$ cat src/rtl/vmem_pkg.sv
`default_nettype none
// ============================================================================
// Module   : vmem_pkg
// Brief    : Shared types and constants for the vector memory sequencer.
//            Optional feature macro used by the sequencer: VMEM_ALIGN_CHECK_EN
// Revision : 1.0 - initial release
// ============================================================================
package vmem_pkg;

    // Sequencer FSM states
    typedef enum logic [1:0] {
        IDLE   = 2'd0,
        ACCESS = 2'd1,
        DONE   = 2'd2
    } vmem_state_t;

    localparam int         VMEM_WORD_BYTES    = 4;
    localparam int         VMEM_VLEN_WORDS    = 4;
    localparam logic [1:0] VMEM_LAST_BEAT_VEC = 2'd3;

    // Index of the final beat: scalar accesses are a single beat 0
    function automatic logic [1:0] vmem_last_beat(input logic i_vec);
        return i_vec ? VMEM_LAST_BEAT_VEC : 2'd0;
    endfunction

endpackage
`default_nettype wire

$ cat src/rtl/vmem_lane_sel.sv
`default_nettype none
// ============================================================================
// Module   : vmem_lane_sel
// Brief    : 128->32 write-lane select and 32->128 read-lane merge, both
//            indexed by the current beat.
// Revision : 1.0 - initial release
// ============================================================================
module vmem_lane_sel
    import vmem_pkg::*;
(
    input  logic [127:0] i_lanes,
    input  logic [1:0]   i_beat,
    input  logic [31:0]  i_word,
    input  logic [127:0] i_cur,
    output logic [31:0]  o_lane,
    output logic [127:0] o_merged
);

    logic [6:0] w_base;
    assign w_base = {i_beat, 5'b00000};

    // Pick the write lane and overlay the returned word onto the current value
    always_comb begin
        o_lane   = i_lanes[w_base +: 32];
        o_merged = i_cur;
        o_merged[w_base +: 32] = i_word;
    end

endmodule
`default_nettype wire

$ cat src/rtl/vector_mem_sequencer.sv
`default_nettype none
// ============================================================================
// Module   : vector_mem_sequencer
// Brief    : Sequences MEM-stage scalar (1 beat) and 128-bit vector (4 beat)
//            loads/stores onto a 32-bit req/ack data memory port, holding the
//            pipeline via mem_stall until the access completes.
//            Optional macro: VMEM_ALIGN_CHECK_EN (misaligned request trap).
// Revision : 1.0 - initial release
// ============================================================================
module vector_mem_sequencer
    import vmem_pkg::*;
#(
    parameter int ADDR_W     = 32,
    parameter int VLEN_WORDS = 4
) (
    input  logic              clk,
    input  logic              reset,
    input  logic              mem_mem_read,
    input  logic              mem_mem_write,
    input  logic              mem_vector_op,
    input  logic [ADDR_W-1:0] mem_addr,
    input  logic [127:0]      mem_write_data,
    output logic [127:0]      mem_read_data,
    output logic              mem_stall,
    output logic              mem_done,
    output logic              dmem_req,
    output logic              dmem_we,
    output logic [ADDR_W-1:0] dmem_addr,
    output logic [31:0]       dmem_wdata,
    input  logic              dmem_ack,
    input  logic [31:0]       dmem_rdata,
    output logic              align_err
);

    vmem_state_t       r_state;
    logic              r_we;
    logic              r_vec;
    logic [ADDR_W-1:0] r_addr;
    logic [127:0]      r_wdata;
    logic [1:0]        r_beat;
    logic [127:0]      r_rdata;

    logic              w_req;
    logic              w_access;
    logic              w_last;
    logic [ADDR_W-1:0] w_beat_off;
    logic [31:0]       w_lane_wdata;
    logic [127:0]      w_merged;

    assign w_req      = mem_mem_read | mem_mem_write;
    assign w_access   = (r_state == ACCESS);
    assign w_last     = (r_beat == vmem_last_beat(r_vec));
    assign w_beat_off = ADDR_W'(r_beat) * ADDR_W'(VMEM_WORD_BYTES);

`ifdef VMEM_ALIGN_CHECK_EN
    logic w_misaligned;
    logic r_align_err;
    assign w_misaligned = mem_vector_op ? (mem_addr[3:0] != 4'd0)
                                        : (mem_addr[1:0] != 2'd0);
    assign align_err    = r_align_err;
`else
    assign align_err    = 1'b0;
`endif

    vmem_lane_sel u_lane_sel (
        .i_lanes  (r_wdata),
        .i_beat   (r_beat),
        .i_word   (dmem_rdata),
        .i_cur    (r_rdata),
        .o_lane   (w_lane_wdata),
        .o_merged (w_merged)
    );

    // Memory port is decoded purely from registered state; idle values are 0
    assign dmem_req   = w_access;
    assign dmem_we    = w_access & r_we;
    assign dmem_addr  = w_access ? (r_addr + w_beat_off) : '0;
    assign dmem_wdata = w_access ? w_lane_wdata : 32'd0;

    // Stall covers the request cycle in IDLE and every ACCESS cycle
    assign mem_stall     = reset & ((r_state == IDLE & w_req) | w_access);
    assign mem_done      = (r_state == DONE);
    assign mem_read_data = r_rdata;

    // FSM, beat counter, request latches and read-data assembly
    always_ff @(posedge clk or negedge reset) begin
        if (!reset) begin
            r_state <= IDLE;
            r_we    <= 1'b0;
            r_vec   <= 1'b0;
            r_addr  <= '0;
            r_wdata <= '0;
            r_beat  <= 2'd0;
            r_rdata <= '0;
`ifdef VMEM_ALIGN_CHECK_EN
            r_align_err <= 1'b0;
`endif
        end else begin
            case (r_state)
                IDLE: begin
                    if (w_req) begin
                        // Write wins when both read and write are asserted
                        r_we    <= mem_mem_write;
                        r_vec   <= mem_vector_op;
                        r_addr  <= mem_addr;
                        r_wdata <= mem_write_data;
                        r_beat  <= 2'd0;
`ifdef VMEM_ALIGN_CHECK_EN
                        if (w_misaligned) begin
                            r_state     <= DONE;
                            r_align_err <= 1'b1;
                        end else begin
                            r_state <= ACCESS;
                        end
`else
                        r_state <= ACCESS;
`endif
                    end
                end
                ACCESS: begin
                    // Request held stable until ack; inputs are ignored here
                    if (dmem_ack) begin
                        if (!r_we) begin
                            r_rdata <= r_vec ? w_merged : {VLEN_WORDS{dmem_rdata}};
                        end
                        r_beat <= r_beat + 2'd1;
                        if (w_last) begin
                            r_state <= DONE;
                        end
                    end
                end
                DONE: begin
                    r_state <= IDLE;
`ifdef VMEM_ALIGN_CHECK_EN
                    r_align_err <= 1'b0;
`endif
                end
                default: begin
                    r_state <= IDLE;
                end
            endcase
        end
    end

endmodule
`default_nettype wire
$ cat config.mk
export PLATFORM = asap7
export DESIGN_NAME = vector_mem_sequencer
export DESIGN_NICKNAME = d
export VERILOG_FILES = /design/src/rtl/vmem_pkg.sv /design/src/rtl/vmem_lane_sel.sv /design/src/rtl/vector_mem_sequencer.sv
export SDC_FILE = /design/constraint.sdc
export NUM_CORES = 1
export LEC_CHECK = 0
export BUFFER_PORTS_ARGS = -buffer_cell BUFx2_ASAP7_75t_R
export CAP_MARGIN = 5
export CORE_MARGIN = 1
export CORE_UTILIZATION = 55
export CORNER = TC
export CTS_CLUSTER_SIZE = 12
export DETAILED_ROUTE_END_ITERATION = 8
export PLACE_DENSITY_LB_ADDON = 0.15
export REMOVE_ABC_BUFFERS = 1
export SLEW_MARGIN = 20
export SYNTH_ARGS = -nofsm -noshare
export SYNTH_HDL_FRONTEND = slang
export SYNTH_SLANG_ARGS = --single-unit
$ cat constraint.sdc
# times in ps, capacitances in fF
create_clock -name clk -period 560 [get_ports clk]
set_input_delay 112 -clock clk [delete_from_list [all_inputs] [get_ports clk]]
set_output_delay 112 -clock clk [all_outputs]
set_load 3 [all_outputs]
Word level (Yosys, flattened, before mapping)
Cells that the tools add are included.

Bitwise gates (word level): 6. Shift-type cells: 3. Muxes and demuxes: 12. Multipliers: 0. Magnitude comparators: 0. Equal/unequal tests: 6. Div/mod/pow operators: 0. Reductions and logical operators: 6. $add $sub $neg: 3.

Operators with widths (number): 128-bit bitwise mux (1); 128-bit 2-to-1 mux (1); 32-bit by 9-bit variable shift with 128-bit output, first input constant (1); 128-bit by 8-bit variable part select with 32-bit output (1); 32-bit by 9-bit variable part select with 128-bit output (1); 32-bit 2-to-1 mux (2); 32-bit by 4-bit adder with 32-bit output (1); 2-bit 2-to-1 mux (6); 7-bit negation with 9-bit output (1); 3-bit AND reduction (3); 2-bit one-hot mux with 2 select lines (2); 2-bit != test, second input constant (2); 1-bit AND (3); 2-bit by 1-bit adder with 2-bit output, second input constant (1); 2-bit by 1-bit == test with 1-bit output, second input constant (1); 2-bit == test (1); 2-bit == test, second input constant (1); 2-bit zero test (1); 2-bit by 1-bit != test with 1-bit output, second input constant (1); 1-bit OR (2); 2-bit AND reduction (1); 2-bit nonzero test (1); 1-bit NOT (1).

ROM bits: 0. Latch bits: 0. Output and inout port bits: 197. Flip-flop bits (word level): 294. Input port bits: 198. RAM bits: 0. Memories kept: 0.

Logic depth before layout (Yosys ltp)
Gate-level depths: netlist of the first run.

Depth after elaboration: 5. Gate-level depth with buffers: 12. Mapped depth without buffers: 7.

Modules after synthesis
From an unflattened synthesis of the first run, not the netlist that was laid out.

Cells, all modules: 2095. Area total of the unflattened synthesis: 261.288 sq um.

Modules (own cells, without submodules): vector_mem_sequencer (cells each 1550, times used 1, seq. area each 111.450 sq um, area an instance 212.022 sq um); vmem_lane_sel (cells each 545, times used 1, seq. area each 0.000 sq um, area an instance 49.266 sq um).

Least setup slack after synthesis of the first run
OpenSTA, ideal clock, no wires.

Kind: reg-to-output. From: register r_beat[0]. To: output dmem_addr[16]. Path buffers: 5. Path slack: 27.1 ps. Data arrival time: 420.9 ps. Cell stages (with the launch flop): 13. Required time: 448.0 ps. Cells stage by stage: DFFASRHQNx1 BUFx2 BUFx2 BUFx2 OR2x2 FAx1 INVx1 OR5x1 BUFx2 OR2x2 BUFx2 OR4x1 AOI21x1.

Word-level cells in the longest chain between the ends: 2.

RTL lines: from (decl) (RTL line vector_mem_sequencer.sv:40) `logic [1:0] r_beat;`; from (signal assigned) (RTL line vector_mem_sequencer.sv:126) `r_beat <= r_beat + 2'd1;`; 32-bit by 4-bit adder with 32-bit output (RTL line vector_mem_sequencer.sv:77) `assign dmem_addr = w_access ? (r_addr + w_beat_off) : '0;`; 32-bit 2-to-1 mux (RTL line vector_mem_sequencer.sv:77); to (decl) (RTL line vector_mem_sequencer.sv:28) `output logic [ADDR_W-1:0] dmem_addr,`.

No other way between the ends.

Worst setup path after layout of the first run
From: register r_beat[0]. To: output dmem_addr[23].

Same word-level chain as after synthesis.

==> run_summary.xml, run 1 <==
<?xml version="1.0" encoding="UTF-8"?>
<metrics>
  <group name="status">
    <metric name="result_of_the_run" unit="">complete, but fails checks</metric>
    <metric name="violated_checks" unit="">negative setup slack</metric>
  </group>
  <group name="floorplan">
    <metric name="fp.dieH" unit="um">21.4</metric>
    <metric name="placement_rows" unit="">71</metric>
    <metric name="pin_count" unit="">395</metric>
    <metric name="horizontal_die_dimension" unit="um">21.4</metric>
    <metric name="floorplan.die_area" unit="um^2">460</metric>
    <metric name="core_area" unit="um^2">372</metric>
    <metric name="start_util" unit="%">56.0</metric>
  </group>
  <group name="critical_path">
    <metric name="cpMaxStageDelayCell" unit="">OR5x2</metric>
    <metric name="r2r.worst_path.cells" unit="">8</metric>
    <metric name="critical_path.top_delay_family" unit="">simple AND/OR/NAND/NOR gates</metric>
    <metric name="timing.critical_path.slowest_cell_delay" unit="ps">68</metric>
    <metric name="crit-reg2reg-launch" unit="">r_state[0]$_DFFE_PN0P_</metric>
    <metric name="cp.required" unit="ps">448</metric>
    <metric name="crit_chain" unit="">OR2x2 -&gt; FAx1 -&gt; INVx1 -&gt; OR4x2 -&gt; OR5x2 -&gt; XOR2x2 -&gt; AND2x4 -&gt; BUFx6f</metric>
    <metric name="reg2reg_slack" unit="ps">130</metric>
    <metric name="timing_worst_setup_path_type" unit="">register to output port</metric>
    <metric name="timing.critical_path.from" unit="">r_beat[0]$_DFFE_PN0P_</metric>
    <metric name="critical_path.endpoint_type" unit="">output port</metric>
    <metric name="critPathArrivalTime" unit="ps">454</metric>
    <metric name="crit_fanout" unit="">7</metric>
    <metric name="setup.worst_path.end" unit="">dmem_addr[23]</metric>
    <metric name="worst-path-buf-inv" unit="">2</metric>
    <metric name="logic_depth_of_the_worst_setup_path_including_buffers" unit="">8</metric>
    <metric name="startpoint_type_of_the_worst_setup_path" unit="">register</metric>
    <metric name="crit-reg2reg-capture" unit="">mem_read_data[58]$_DFFE_PN0P_</metric>
  </group>
  <group name="cts">
    <metric name="tritoncts_num_sinks" unit="">294</metric>
    <metric name="cts_root_buf" unit="">BUFx4</metric>
    <metric name="htree_levels" unit="">2</metric>
    <metric name="cts_max_path_buffers" unit="">3</metric>
    <metric name="clock_latency" unit="ps">96</metric>
    <metric name="cts_hold_buffers" unit="">0</metric>
    <metric name="number_of_buffers_created_by_cts" unit="">36</metric>
    <metric name="clk_slew_on_worst_s_h_paths" unit="ps">15</metric>
    <metric name="cts_tree" unit="">done</metric>
  </group>
  <group name="yosys">
    <metric name="synth_ff_type" unit="">DFFASRHQNx1</metric>
    <metric name="synth.yosys.warnings" unit="">1</metric>
    <metric name="synth.yosys.seq_area_share" unit="%">53.6</metric>
    <metric name="yosys-top-cells-count" unit="">AO21x1, NOR2x1, DFFASRHQNx1</metric>
    <metric name="synthesis.instances" unit="">1467</metric>
    <metric name="top_count_cell_post_synth" unit="">AO21x1</metric>
    <metric name="seq_cells_post_synth" unit="">294</metric>
    <metric name="synth.lib_cells_used.distinct" unit="">25</metric>
    <metric name="synth_area" unit="um^2">208</metric>
    <metric name="synth_top_area_share" unit="%">53.6</metric>
    <metric name="synth_area_leaders" unit="">DFFASRHQNx1, AO21x1, NOR2x1, INVx1, OA211x2</metric>
    <metric name="async_reset_ff_share" unit="%">100</metric>
    <metric name="postSynthAreaPerCell" unit="um^2">0.142</metric>
    <metric name="synth_top_cell_by_area" unit="">DFFASRHQNx1</metric>
  </group>
  <group name="sta">
    <metric name="post-route-min-period" unit="ps">566</metric>
    <metric name="worst_hold_slack_across_all_endpoints" unit="ps">24.1</metric>
    <metric name="rsz_0062_raised_after_global_routing" unit="">true</metric>
    <metric name="final_setup_fails" unit="">10</metric>
    <metric name="max-slew-margin-rel" unit="%">22.5</metric>
    <metric name="setup_tns" unit="ps">-23.3</metric>
    <metric name="tightest_slew" unit="ps">248</metric>
    <metric name="timing.final.max_slew_violations" unit="">0</metric>
    <metric name="layout_setup_ws" unit="ps">-6.05</metric>
    <metric name="fin_hold_viols" unit="">0</metric>
    <metric name="fin_crit_sh" unit="%">101</metric>
    <metric name="fin_skew" unit="ps">7.22</metric>
    <metric name="clock.fmax" unit="MHz">1770</metric>
  </group>
  <group name="global_route">
    <metric name="global_routing_usage_summed_across_all_routing_layers" unit="%">12.3</metric>
    <metric name="globalRouteOverflowTotal" unit="">0</metric>
    <metric name="maximum_number_of_pins_on_one_net_before_global_route_repair" unit="">136</metric>
    <metric name="global_route_wire_length_before_repair" unit="um">7340</metric>
    <metric name="vias_in_the_first_global_route" unit="">14218</metric>
  </group>
  <group name="detailed_routing">
    <metric name="antenna_violating_nets_post_route" unit="">0</metric>
    <metric name="drc_errors" unit="">0</metric>
    <metric name="drtIter0Drc" unit="">560</metric>
    <metric name="vias_per_cell" unit="">6.63</metric>
    <metric name="wirelength" unit="um">4750</metric>
    <metric name="firstDrtPassIters" unit="">4</metric>
    <metric name="route.vias.total" unit="">15128</metric>
    <metric name="wire_per_inst" unit="um">2.08</metric>
  </group>
  <group name="power_and_ir_drop">
    <metric name="worst_ir_drop_vdd" unit="uV">5350</metric>
    <metric name="leakage" unit="uW">0.165</metric>
    <metric name="share_comb_of_total_power" unit="%">50.4</metric>
    <metric name="cellPowerDensity" unit="mW/mm^2">14400</metric>
    <metric name="netSwitchingFraction" unit="%">39.3</metric>
    <metric name="switching_power_total" unit="uW">1480</metric>
    <metric name="seqPwrFrac" unit="%">35.6</metric>
    <metric name="p_clk_share" unit="%">14.0</metric>
    <metric name="power_report.internal_total" unit="uW">2280</metric>
  </group>
  <group name="placement">
    <metric name="dpl.hpwl" unit="um">3350</metric>
    <metric name="dp_slack" unit="ps">52.2</metric>
    <metric name="place.detailed.instances" unit="">2210</metric>
    <metric name="numPortBuffers" unit="">393</metric>
    <metric name="gpl.final_weighted_congestion" unit="">0.595</metric>
  </group>
  <group name="cells_and_area">
    <metric name="synthToLayoutAreaGrowth" unit="%">25.0</metric>
    <metric name="final_instance_count_excl_fillers" unit="">2281</metric>
    <metric name="layout.nets" unit="">2316</metric>
    <metric name="antenna_cells" unit="">0</metric>
    <metric name="layout-drive-gt1-share" unit="%">28.5</metric>
  </group>
  <group name="min_path">
    <metric name="holdCritPathClass" unit="">primary input to async pin</metric>
  </group>
  <group name="job">
    <metric name="max_capacitance_violation_total" unit="">0</metric>
  </group>
</metrics>
flip-flops by register name, summed over array words and instances, names as in the netlist:
name and flops:
mem_read_data 128, r_addr 32, r_beat 2, r_state 2
r_vec 1, r_wdata 128, r_we 1
repair_timing:
item	in CTS	in global routing
setup buffers	6	2
pin swaps	11	10
cloned	1	0
resized for setup	18	7
setup endpoints to repair	16	16
stage by stage:
stage | utilization, % | total power, uW | area [um^2]
after floorplan | - | 2860 | 213
after global placement | 66.8 | 3170 | 248
after detailed placement | 66.8 | 3200 | 248
after CTS | 69.7 | 3740 | 259
after global routing | 70.0 | 3890 | 260
final | 70.0 | 3760 | 260
how the worst min path moves through the flow:
| stage | from | endpoint | slack [ps] | cells after the start |
|---|---|---|---|---|
| global placement | r_wdata[54]$_DFFE_PN0P_ | r_wdata[54]$_DFFE_PN0P_ | 77 | 2 |
| floorplan | mem_read_data[0]$_DFFE_PN0P_ | mem_read_data[0]$_DFFE_PN0P_ | 75 | 2 |
| global route | reset | r_wdata[122]$_DFFE_PN0P_ | 18 | 1 |
| finish | reset | r_wdata[122]$_DFFE_PN0P_ | 24 | 1 |
| detailed placement | r_wdata[116]$_DFFE_PN0P_ | r_wdata[116]$_DFFE_PN0P_ | 77 | 2 |
| CTS | reset | r_wdata[122]$_DFFE_PN0P_ | 20 | 1 |
placed cells by master, fill, tap and decap left out, drive strengths merged, types with 28 or more instances in the layout:
cell type,instances
NOR2,295
AND3,28
TIEHI,294
AO21,298
DFFASRHQN,294
BUF,478
INV,200
OA21,33
OA211,65
NAND2,77
final cells by class:
class	instances	area (um^2)
inverter	198	8.68
timing repair buffer	420	33.3
clock buffer	58	9.14
sequential	294	111
multi-input combinational	872	80.4
tie	295	12.9
clock inverter	2	0.146
tap	142	4.14
fill	1913	111
worst register-to-register path, stage delays in order, from the launching register on:
cell,delay [ps]
DFFASRHQNx1,63
INVx1,32
NAND2x1,38
INVx2,61
BUFx3,51
AND4x1,40
BUFx6f,37
NOR2x1,73
AO21x1,27
routing by layer:
layer  wire [um]  up-vias  GRT usage (%)  part of all wire [%]
M2          1510     8032           27.0                    32
M3          2250     1111           24.1                    47
M5           291        0           4.65                   6.1
M6             0        0              0                     0
M1             -     5697              -                     -
M7             0        -              0                     0
M4           694      288           5.31                    15
logic make-up (layout without fill, tap and decap cells):
| logic type | count (synthesis) | count (layout) | share of synthesized area (%) |
|---|---|---|---|
| adder cells (fa/ha/maj) | 1 | 1 | 0.0981 |
| buffers and inverters | 300 | 678 | 7.84 |
| XOR/XNOR | 8 | 8 | 0.617 |
| AO/OA/AOI/OAI | 408 | 408 | 18.5 |
| AND/OR/NAND/NOR | 454 | 455 | 19.4 |
| other | 2 | 295 | 0.0420 |
| flip-flops | 294 | 294 | 53.6 |
power by group through the flow:
stage | Clock (uW) | Combinational, uW | Sequential, uW
3_5_place_dp | 0 | 1850 | 1340
2_1_floorplan | 0 | 1500 | 1360
6_report | 527 | 1890 | 1340
3_3_place_gp | 0 | 1840 | 1340
4_1_cts | 531 | 1880 | 1330
5_1_grt | 551 | 1990 | 1360
Power figures use the tool's default switching activity.
==> inputs of run 2 (changes only) <==
--- a/config.mk
+++ b/config.mk
@@ -13,6 +13,7 @@
 export CTS_CLUSTER_SIZE = 12
 export DETAILED_ROUTE_END_ITERATION = 8
 export PLACE_DENSITY_LB_ADDON = 0.15
+export RECOVER_POWER = 25
 export REMOVE_ABC_BUFFERS = 1
 export SLEW_MARGIN = 20
 export SYNTH_ARGS = -nofsm -noshare
==> run 2 against run 1 <==
Effect of this change: the flow finishes with violations (max-slew violations, negative setup slack); final area about the same; total power about the same; hold slack better by 11 ps; die area unchanged; sequential power barely moved; largest cell class unchanged.
==> run_summary.xml, run 2 (same netlist as run 1, synthesis figures left out) <==
<?xml version="1.0" encoding="UTF-8"?>
<metrics>
  <group name="critical_path">
    <metric name="cp.required" unit="ps">448</metric>
    <metric name="setup.worst_path.end" unit="">dmem_addr[23]</metric>
    <metric name="worst-path-buf-inv" unit="">2</metric>
    <metric name="logic_depth_of_the_worst_setup_path_including_buffers" unit="">8</metric>
    <metric name="reg2reg_slack" unit="ps">132</metric>
    <metric name="crit_fanout" unit="">7</metric>
    <metric name="critPathArrivalTime" unit="ps">454</metric>
    <metric name="critical_path.top_delay_family" unit="">simple AND/OR/NAND/NOR gates</metric>
    <metric name="startpoint_type_of_the_worst_setup_path" unit="">register</metric>
    <metric name="cpMaxStageDelayCell" unit="">OR5x2</metric>
    <metric name="r2r.worst_path.cells" unit="">8</metric>
    <metric name="timing.critical_path.from" unit="">r_beat[0]$_DFFE_PN0P_</metric>
    <metric name="timing.critical_path.slowest_cell_delay" unit="ps">68</metric>
    <metric name="critical_path.endpoint_type" unit="">output port</metric>
    <metric name="crit-reg2reg-capture" unit="">mem_read_data[58]$_DFFE_PN0P_</metric>
    <metric name="crit-reg2reg-launch" unit="">r_state[0]$_DFFE_PN0P_</metric>
    <metric name="crit_chain" unit="">OR2x2 -&gt; FAx1 -&gt; INVx1 -&gt; OR4x2 -&gt; OR5x2 -&gt; XOR2x2 -&gt; AND2x4 -&gt; BUFx6f</metric>
    <metric name="timing_worst_setup_path_type" unit="">register to output port</metric>
  </group>
  <group name="sta">
    <metric name="final_setup_fails" unit="">8</metric>
    <metric name="clock.fmax" unit="MHz">1770</metric>
    <metric name="layout_setup_ws" unit="ps">-5.72</metric>
    <metric name="tightest_slew" unit="ps">429</metric>
    <metric name="worst_hold_slack_across_all_endpoints" unit="ps">35.5</metric>
    <metric name="fin_crit_sh" unit="%">101</metric>
    <metric name="max-slew-margin-rel" unit="%">-34.2</metric>
    <metric name="setup_tns" unit="ps">-19.1</metric>
    <metric name="post-route-min-period" unit="ps">566</metric>
    <metric name="timing.final.max_slew_violations" unit="">89</metric>
    <metric name="rsz_0062_raised_after_global_routing" unit="">true</metric>
    <metric name="fin_hold_viols" unit="">0</metric>
    <metric name="fin_skew" unit="ps">7.05</metric>
  </group>
  <group name="detailed_routing">
    <metric name="vias_per_cell" unit="">6.63</metric>
    <metric name="drc_errors" unit="">0</metric>
    <metric name="drtIter0Drc" unit="">546</metric>
    <metric name="antenna_violating_nets_post_route" unit="">0</metric>
    <metric name="wirelength" unit="um">4750</metric>
    <metric name="firstDrtPassIters" unit="">4</metric>
    <metric name="wire_per_inst" unit="um">2.08</metric>
    <metric name="route.vias.total" unit="">15130</metric>
  </group>
  <group name="cells_and_area">
    <metric name="synthToLayoutAreaGrowth" unit="%">24.9</metric>
    <metric name="antenna_cells" unit="">0</metric>
    <metric name="layout.nets" unit="">2316</metric>
    <metric name="layout_commonest_cell" unit="">BUFx2</metric>
    <metric name="layout-drive-gt1-share" unit="%">28.5</metric>
    <metric name="layout_common_cells" unit="">BUFx2, AO21x1, NOR2x1</metric>
    <metric name="layout.cell_area.non_filler" unit="um^2">260</metric>
    <metric name="final_instance_count_excl_fillers" unit="">2281</metric>
  </group>
  <group name="cts">
    <metric name="clk_slew_on_worst_s_h_paths" unit="ps">16</metric>
    <metric name="cts_max_path_buffers" unit="">3</metric>
    <metric name="cts_tree" unit="">done</metric>
    <metric name="cts_hold_buffers" unit="">0</metric>
    <metric name="htree_levels" unit="">2</metric>
    <metric name="clock_latency" unit="ps">96</metric>
    <metric name="cts_root_buf" unit="">BUFx4</metric>
    <metric name="number_of_buffers_created_by_cts" unit="">36</metric>
    <metric name="tritoncts_num_sinks" unit="">294</metric>
  </group>
  <group name="floorplan">
    <metric name="start_util" unit="%">56.0</metric>
    <metric name="core_area" unit="um^2">372</metric>
    <metric name="pin_count" unit="">395</metric>
    <metric name="floorplan.die_area" unit="um^2">460</metric>
    <metric name="fp.dieH" unit="um">21.4</metric>
    <metric name="placement_rows" unit="">71</metric>
    <metric name="horizontal_die_dimension" unit="um">21.4</metric>
  </group>
  <group name="job">
    <metric name="max_capacitance_violation_total" unit="">0</metric>
  </group>
  <group name="power_and_ir_drop">
    <metric name="share_comb_of_total_power" unit="%">50.4</metric>
    <metric name="seqPwrFrac" unit="%">35.6</metric>
    <metric name="leakage" unit="uW">0.165</metric>
    <metric name="cellPowerDensity" unit="mW/mm^2">14500</metric>
    <metric name="switching_power_total" unit="uW">1480</metric>
    <metric name="p_clk_share" unit="%">14.0</metric>
    <metric name="power_report.internal_total" unit="uW">2280</metric>
    <metric name="worst_ir_drop_vdd" unit="uV">5340</metric>
    <metric name="netSwitchingFraction" unit="%">39.3</metric>
  </group>
  <group name="global_route">
    <metric name="maximum_number_of_pins_on_one_net_before_global_route_repair" unit="">136</metric>
    <metric name="vias_in_the_first_global_route" unit="">14218</metric>
    <metric name="global_route_wire_length_before_repair" unit="um">7340</metric>
    <metric name="global_routing_usage_summed_across_all_routing_layers" unit="%">12.3</metric>
    <metric name="globalRouteOverflowTotal" unit="">0</metric>
  </group>
  <group name="placement">
    <metric name="area_post_placement" unit="um^2">248</metric>
    <metric name="place.detailed.instances" unit="">2210</metric>
    <metric name="dpl.hpwl" unit="um">3350</metric>
    <metric name="numPortBuffers" unit="">393</metric>
    <metric name="gpl.final_weighted_congestion" unit="">0.595</metric>
  </group>
  <group name="min_path">
    <metric name="hp-start" unit="">mem_addr[21]</metric>
    <metric name="holdCritPathClass" unit="">primary input to register</metric>
  </group>
  <group name="status">
    <metric name="violated_checks" unit="">max-slew violations, negative setup slack</metric>
    <metric name="result_of_the_run" unit="">complete, but fails checks</metric>
  </group>
</metrics>
run 2: cell types whose count changed in the layout (fill, tap and decap cells not counted):
| cell | delta |
|---|---|
| BUFx6f | -1 |
| BUFx3 | -3 |
| BUFx2 | +5 |
| BUFx8 | -1 |
run 2: power by group through the flow:
stage                     Clock [uW]  Sequential, uW  Combinational [uW]
after floorplan                    0            1360                1500
after global placement             0            1340                1840
after detailed placement           0            1340                1850
after CTS                        531            1330                1880
after global routing             551            1360                1980
final                            527            1340                1890
run 2: worst min-delay path by stage:
stage / slack [ps] / depth (start not counted) / to
2_1_floorplan: 75 / 2 / mem_read_data[0]$_DFFE_PN0P_
5_1_grt: 29 / 2 / r_wdata[108]$_DFFE_PN0P_
3_5_place_dp: 77 / 2 / r_wdata[116]$_DFFE_PN0P_
3_3_place_gp: 77 / 2 / r_wdata[54]$_DFFE_PN0P_
4_1_cts: 20 / 1 / r_wdata[122]$_DFFE_PN0P_
6_report: 36 / 2 / r_addr[21]$_DFFE_PN0P_
run 2: metal layers:
layer	up-vias	routed length (um)	share of wire (%)	track usage (%)
M1	5697	-	-	-
M2	8018	1500	32	27.0
M3	1130	2240	47	24.1
M4	285	707	15	5.31
M5	0	297	6.3	4.65
M6	0	0	0	0
M7	-	0	0	0
run 2: area by class of cell:
class / instances / area [um^2]
timing repair buffer: 420 / 33.1
clock inverter: 2 / 0.146
sequential: 294 / 111
tie: 295 / 12.9
fill: 1919 / 112
multi-input combinational: 872 / 80.4
inverter: 198 / 8.68
tap: 142 / 4.14
clock buffer: 58 / 9.14
run 2: what timing repair did:
item	in CTS	in global routing
resized for setup	18	7
gates cloned	1	0
endpoints found under the setup margin	16	16
setup buffers	6	2
pin swaps	11	10
run 2: stage by stage:
| stage | util, % | setup slack [ps] | power, uW |
|---|---|---|---|
| floorplan | - | -335 | 2860 |
| global placement | 66.8 | 60.3 | 3170 |
| detailed placement | 66.8 | 52.2 | 3200 |
| CTS | 69.7 | -6.14 | 3740 |
| global route | 69.9 | -19.7 | 3890 |
| finish | 69.9 | -5.72 | 3760 |
==> inputs of run 3 (changes only) <==
--- a/config.mk
+++ b/config.mk
@@ -14,7 +14,6 @@
 export DETAILED_ROUTE_END_ITERATION = 8
 export PLACE_DENSITY_LB_ADDON = 0.15
 export RECOVER_POWER = 25
-export REMOVE_ABC_BUFFERS = 1
 export SLEW_MARGIN = 20
 export SYNTH_ARGS = -nofsm -noshare
 export SYNTH_HDL_FRONTEND = slang
==> run 3 against run 2 <==
Effect of this change: the run ends with max-slew violations unresolved; hold slack worse by 13 ps; via count up 0.96%; register-to-register slack got worse by 30 ps; global-route usage fell by 0.13 points; flip-flop and latch count unchanged; die area is the same; sequential share of layout area up 0.060 points; worst setup slack improved by 18 ps; first-iteration DRC count grew 7.0%; largest power group unchanged; highest routed layer unchanged.
==> run_summary.xml, run 3 (same netlist as run 1, synthesis figures left out) <==
<?xml version="1.0" encoding="UTF-8"?>
<metrics>
  <group name="status">
    <metric name="result_of_the_run" unit="">complete, but fails checks</metric>
    <metric name="violated_checks" unit="">max-slew violations</metric>
  </group>
  <group name="critical_path">
    <metric name="cpMaxStageDelayCell" unit="">OR5x2</metric>
    <metric name="cp_common_cell" unit="">OR2x2</metric>
    <metric name="critPathArrivalTime" unit="ps">436</metric>
    <metric name="timing.critical_path.slowest_cell_delay" unit="ps">73</metric>
    <metric name="crit_fanout" unit="">8</metric>
    <metric name="cp.required" unit="ps">448</metric>
    <metric name="timing_worst_setup_path_type" unit="">register to output port</metric>
    <metric name="crit_chain" unit="">OR2x2 -&gt; FAx1 -&gt; INVx1 -&gt; OR5x2 -&gt; OR2x2 -&gt; OR4x1 -&gt; AOI21x1 -&gt; BUFx2</metric>
    <metric name="worst-path-buf-inv" unit="">2</metric>
    <metric name="critical_path.top_delay_family" unit="">simple AND/OR/NAND/NOR gates</metric>
    <metric name="critical_path.endpoint_type" unit="">output port</metric>
    <metric name="startpoint_type_of_the_worst_setup_path" unit="">register</metric>
  </group>
  <group name="sta">
    <metric name="final_setup_fails" unit="">0</metric>
    <metric name="timing.final.max_slew_violations" unit="">194</metric>
    <metric name="fin_crit_sh" unit="%">97.8</metric>
    <metric name="fin_skew" unit="ps">6.49</metric>
    <metric name="rsz_0062_raised_after_global_routing" unit="">true</metric>
    <metric name="tightest_slew" unit="ps">515</metric>
    <metric name="fin_hold_viols" unit="">0</metric>
    <metric name="post-route-min-period" unit="ps">548</metric>
    <metric name="clock.fmax" unit="MHz">1830</metric>
    <metric name="setup_tns" unit="ps">0</metric>
    <metric name="max-slew-margin-rel" unit="%">-60.9</metric>
  </group>
  <group name="power_and_ir_drop">
    <metric name="worst_ir_drop_vdd" unit="uV">4540</metric>
    <metric name="cellPowerDensity" unit="mW/mm^2">14400</metric>
    <metric name="leakage" unit="uW">0.164</metric>
    <metric name="totalPowerFinal" unit="uW">3730</metric>
  </group>
  <group name="detailed_routing">
    <metric name="route.vias.total" unit="">15275</metric>
    <metric name="drtIter0Drc" unit="">584</metric>
    <metric name="antenna_violating_nets_post_route" unit="">0</metric>
    <metric name="firstDrtPassIters" unit="">4</metric>
    <metric name="wirelength" unit="um">4700</metric>
    <metric name="vias_per_cell" unit="">6.70</metric>
    <metric name="wire_per_inst" unit="um">2.06</metric>
    <metric name="drc_errors" unit="">0</metric>
  </group>
  <group name="cts">
    <metric name="tritoncts_num_sinks" unit="">294</metric>
    <metric name="cts_tree" unit="">done</metric>
    <metric name="clock_latency" unit="ps">95</metric>
    <metric name="number_of_buffers_created_by_cts" unit="">36</metric>
    <metric name="clk_slew_on_worst_s_h_paths" unit="ps">15</metric>
    <metric name="htree_levels" unit="">2</metric>
    <metric name="cts_max_path_buffers" unit="">3</metric>
    <metric name="cts_root_buf" unit="">BUFx4</metric>
  </group>
  <group name="floorplan">
    <metric name="placement_rows" unit="">71</metric>
    <metric name="horizontal_die_dimension" unit="um">21.4</metric>
    <metric name="core_area" unit="um^2">372</metric>
    <metric name="start_util" unit="%">56.0</metric>
    <metric name="floorplan.die_area" unit="um^2">460</metric>
    <metric name="pin_count" unit="">395</metric>
    <metric name="fp.dieH" unit="um">21.4</metric>
  </group>
  <group name="cells_and_area">
    <metric name="synthToLayoutAreaGrowth" unit="%">24.8</metric>
    <metric name="layout.filler_cells" unit="">2009</metric>
    <metric name="layout.nets" unit="">2319</metric>
    <metric name="multi_input_comb_area" unit="um^2">80.5</metric>
    <metric name="layout_common_cells" unit="">BUFx2, AO21x1, NOR2x1</metric>
    <metric name="antenna_cells" unit="">0</metric>
    <metric name="layout.cell_area.non_filler" unit="um^2">260</metric>
    <metric name="layout_commonest_cell" unit="">BUFx2</metric>
    <metric name="finish.utilization" unit="%">69.8</metric>
    <metric name="final_instance_count_excl_fillers" unit="">2280</metric>
    <metric name="area.sequential" unit="um^2">111</metric>
    <metric name="layout-drive-gt1-share" unit="%">28.5</metric>
  </group>
  <group name="placement">
    <metric name="dpl.hpwl" unit="um">3320</metric>
    <metric name="place.detailed.instances" unit="">2207</metric>
    <metric name="area_post_placement" unit="um^2">248</metric>
    <metric name="numPortBuffers" unit="">393</metric>
    <metric name="gpl.final_weighted_congestion" unit="">0.592</metric>
  </group>
  <group name="min_path">
    <metric name="holdCritPathClass" unit="">primary input to async pin</metric>
  </group>
  <group name="global_route">
    <metric name="global_route_wire_length_before_repair" unit="um">7320</metric>
    <metric name="maximum_number_of_pins_on_one_net_before_global_route_repair" unit="">136</metric>
    <metric name="vias_in_the_first_global_route" unit="">14279</metric>
    <metric name="global_routing_usage_summed_across_all_routing_layers" unit="%">12.2</metric>
    <metric name="globalRouteOverflowTotal" unit="">0</metric>
  </group>
  <group name="job">
    <metric name="max_capacitance_violation_total" unit="">0</metric>
  </group>
</metrics>
[run 3: changes by cell type in the layout (fill, tap and decap cells not counted), sizes merged]
| cell | delta |
|---|---|
| INV | -2 |
| BUF | +1 |
[run 3: final timing paths]
| check | startpoint | end | slack, ps | depth (start not counted) |
|---|---|---|---|---|
| min in group clk | mem_addr[17] | r_addr[17]$_DFFE_PN0P_ | 37 | 2 |
| worst max-delay path | r_addr[2]$_DFFE_PN0P_ | dmem_addr[16] | 12 | 8 |
| max in group asynchronous | reset | r_wdata[12]$_DFFE_PN0P_ | 229 | 2 |
| worst max register to register | r_state[0]$_DFFE_PN0P_ | mem_read_data[30]$_DFFE_PN0P_ | 102 | 7 |
| worst min register to register | mem_read_data[72]$_DFFE_PN0P_ | mem_read_data[72]$_DFFE_PN0P_ | 77 | 2 |
| worst min-delay path | reset | r_wdata[104]$_DFFE_PN0P_ | 23 | 1 |
[run 3: area by class of cell]
type | instances | share of cell area [%]
Tie cell | 295 | 4.97
Inverter | 198 | 3.35
Sequential cell | 294 | 42.9
Clock buffer | 56 | 3.29
Timing Repair Buffer | 423 | 12.9
Multi-Input combinational cell | 872 | 31.0
Tap cell | 142 | 1.60
[run 3: routing by layer]
metal	global-route usage [%]	up-vias	wire length (um)
M7	0	-	0
M6	0	0	0
M5	4.78	0	300
M4	4.80	267	723
M3	23.1	1202	2150
M2	27.9	8107	1530
M1	-	5699	-
[run 3: repair_timing]
action / 4_1_cts / 5_1_grt
pin swaps: 2 / 16
setup endpoints to repair: 15 / 22
gates cloned: 1 / 0
hold buffers: 0 / 0
setup buffers: 8 / 6
gates resized for setup: 3 / 15
endpoints found under the hold margin: 0 / 0
[run 3: power by group]
part,total [uW],switching [uW],internal (uW)
sequential,1330,263,1070
clock,497,212,285
combinational,1900,996,904
total,3730,1470,2260
[run 3: stage by stage]
stage | worst slack, ps | hold slack (ps)
after floorplan | 27.1 | 74.5
after global placement | 62.0 | 76.6
after detailed placement | 56.3 | 76.7
after CTS | 3.20 | 26.4
after global routing | -6.50 | 11.1
final | 12.1 | 22.6
[run 3: worst reg2reg max path, stage by stage, from the launching register on]
cell and delay (ps):
DFFASRHQNx1 60, INVx1 31, NAND2x1 42, INVx2 77
AND4x1 96, BUFx6f 50, NOR2x1 66, AO21x1 27
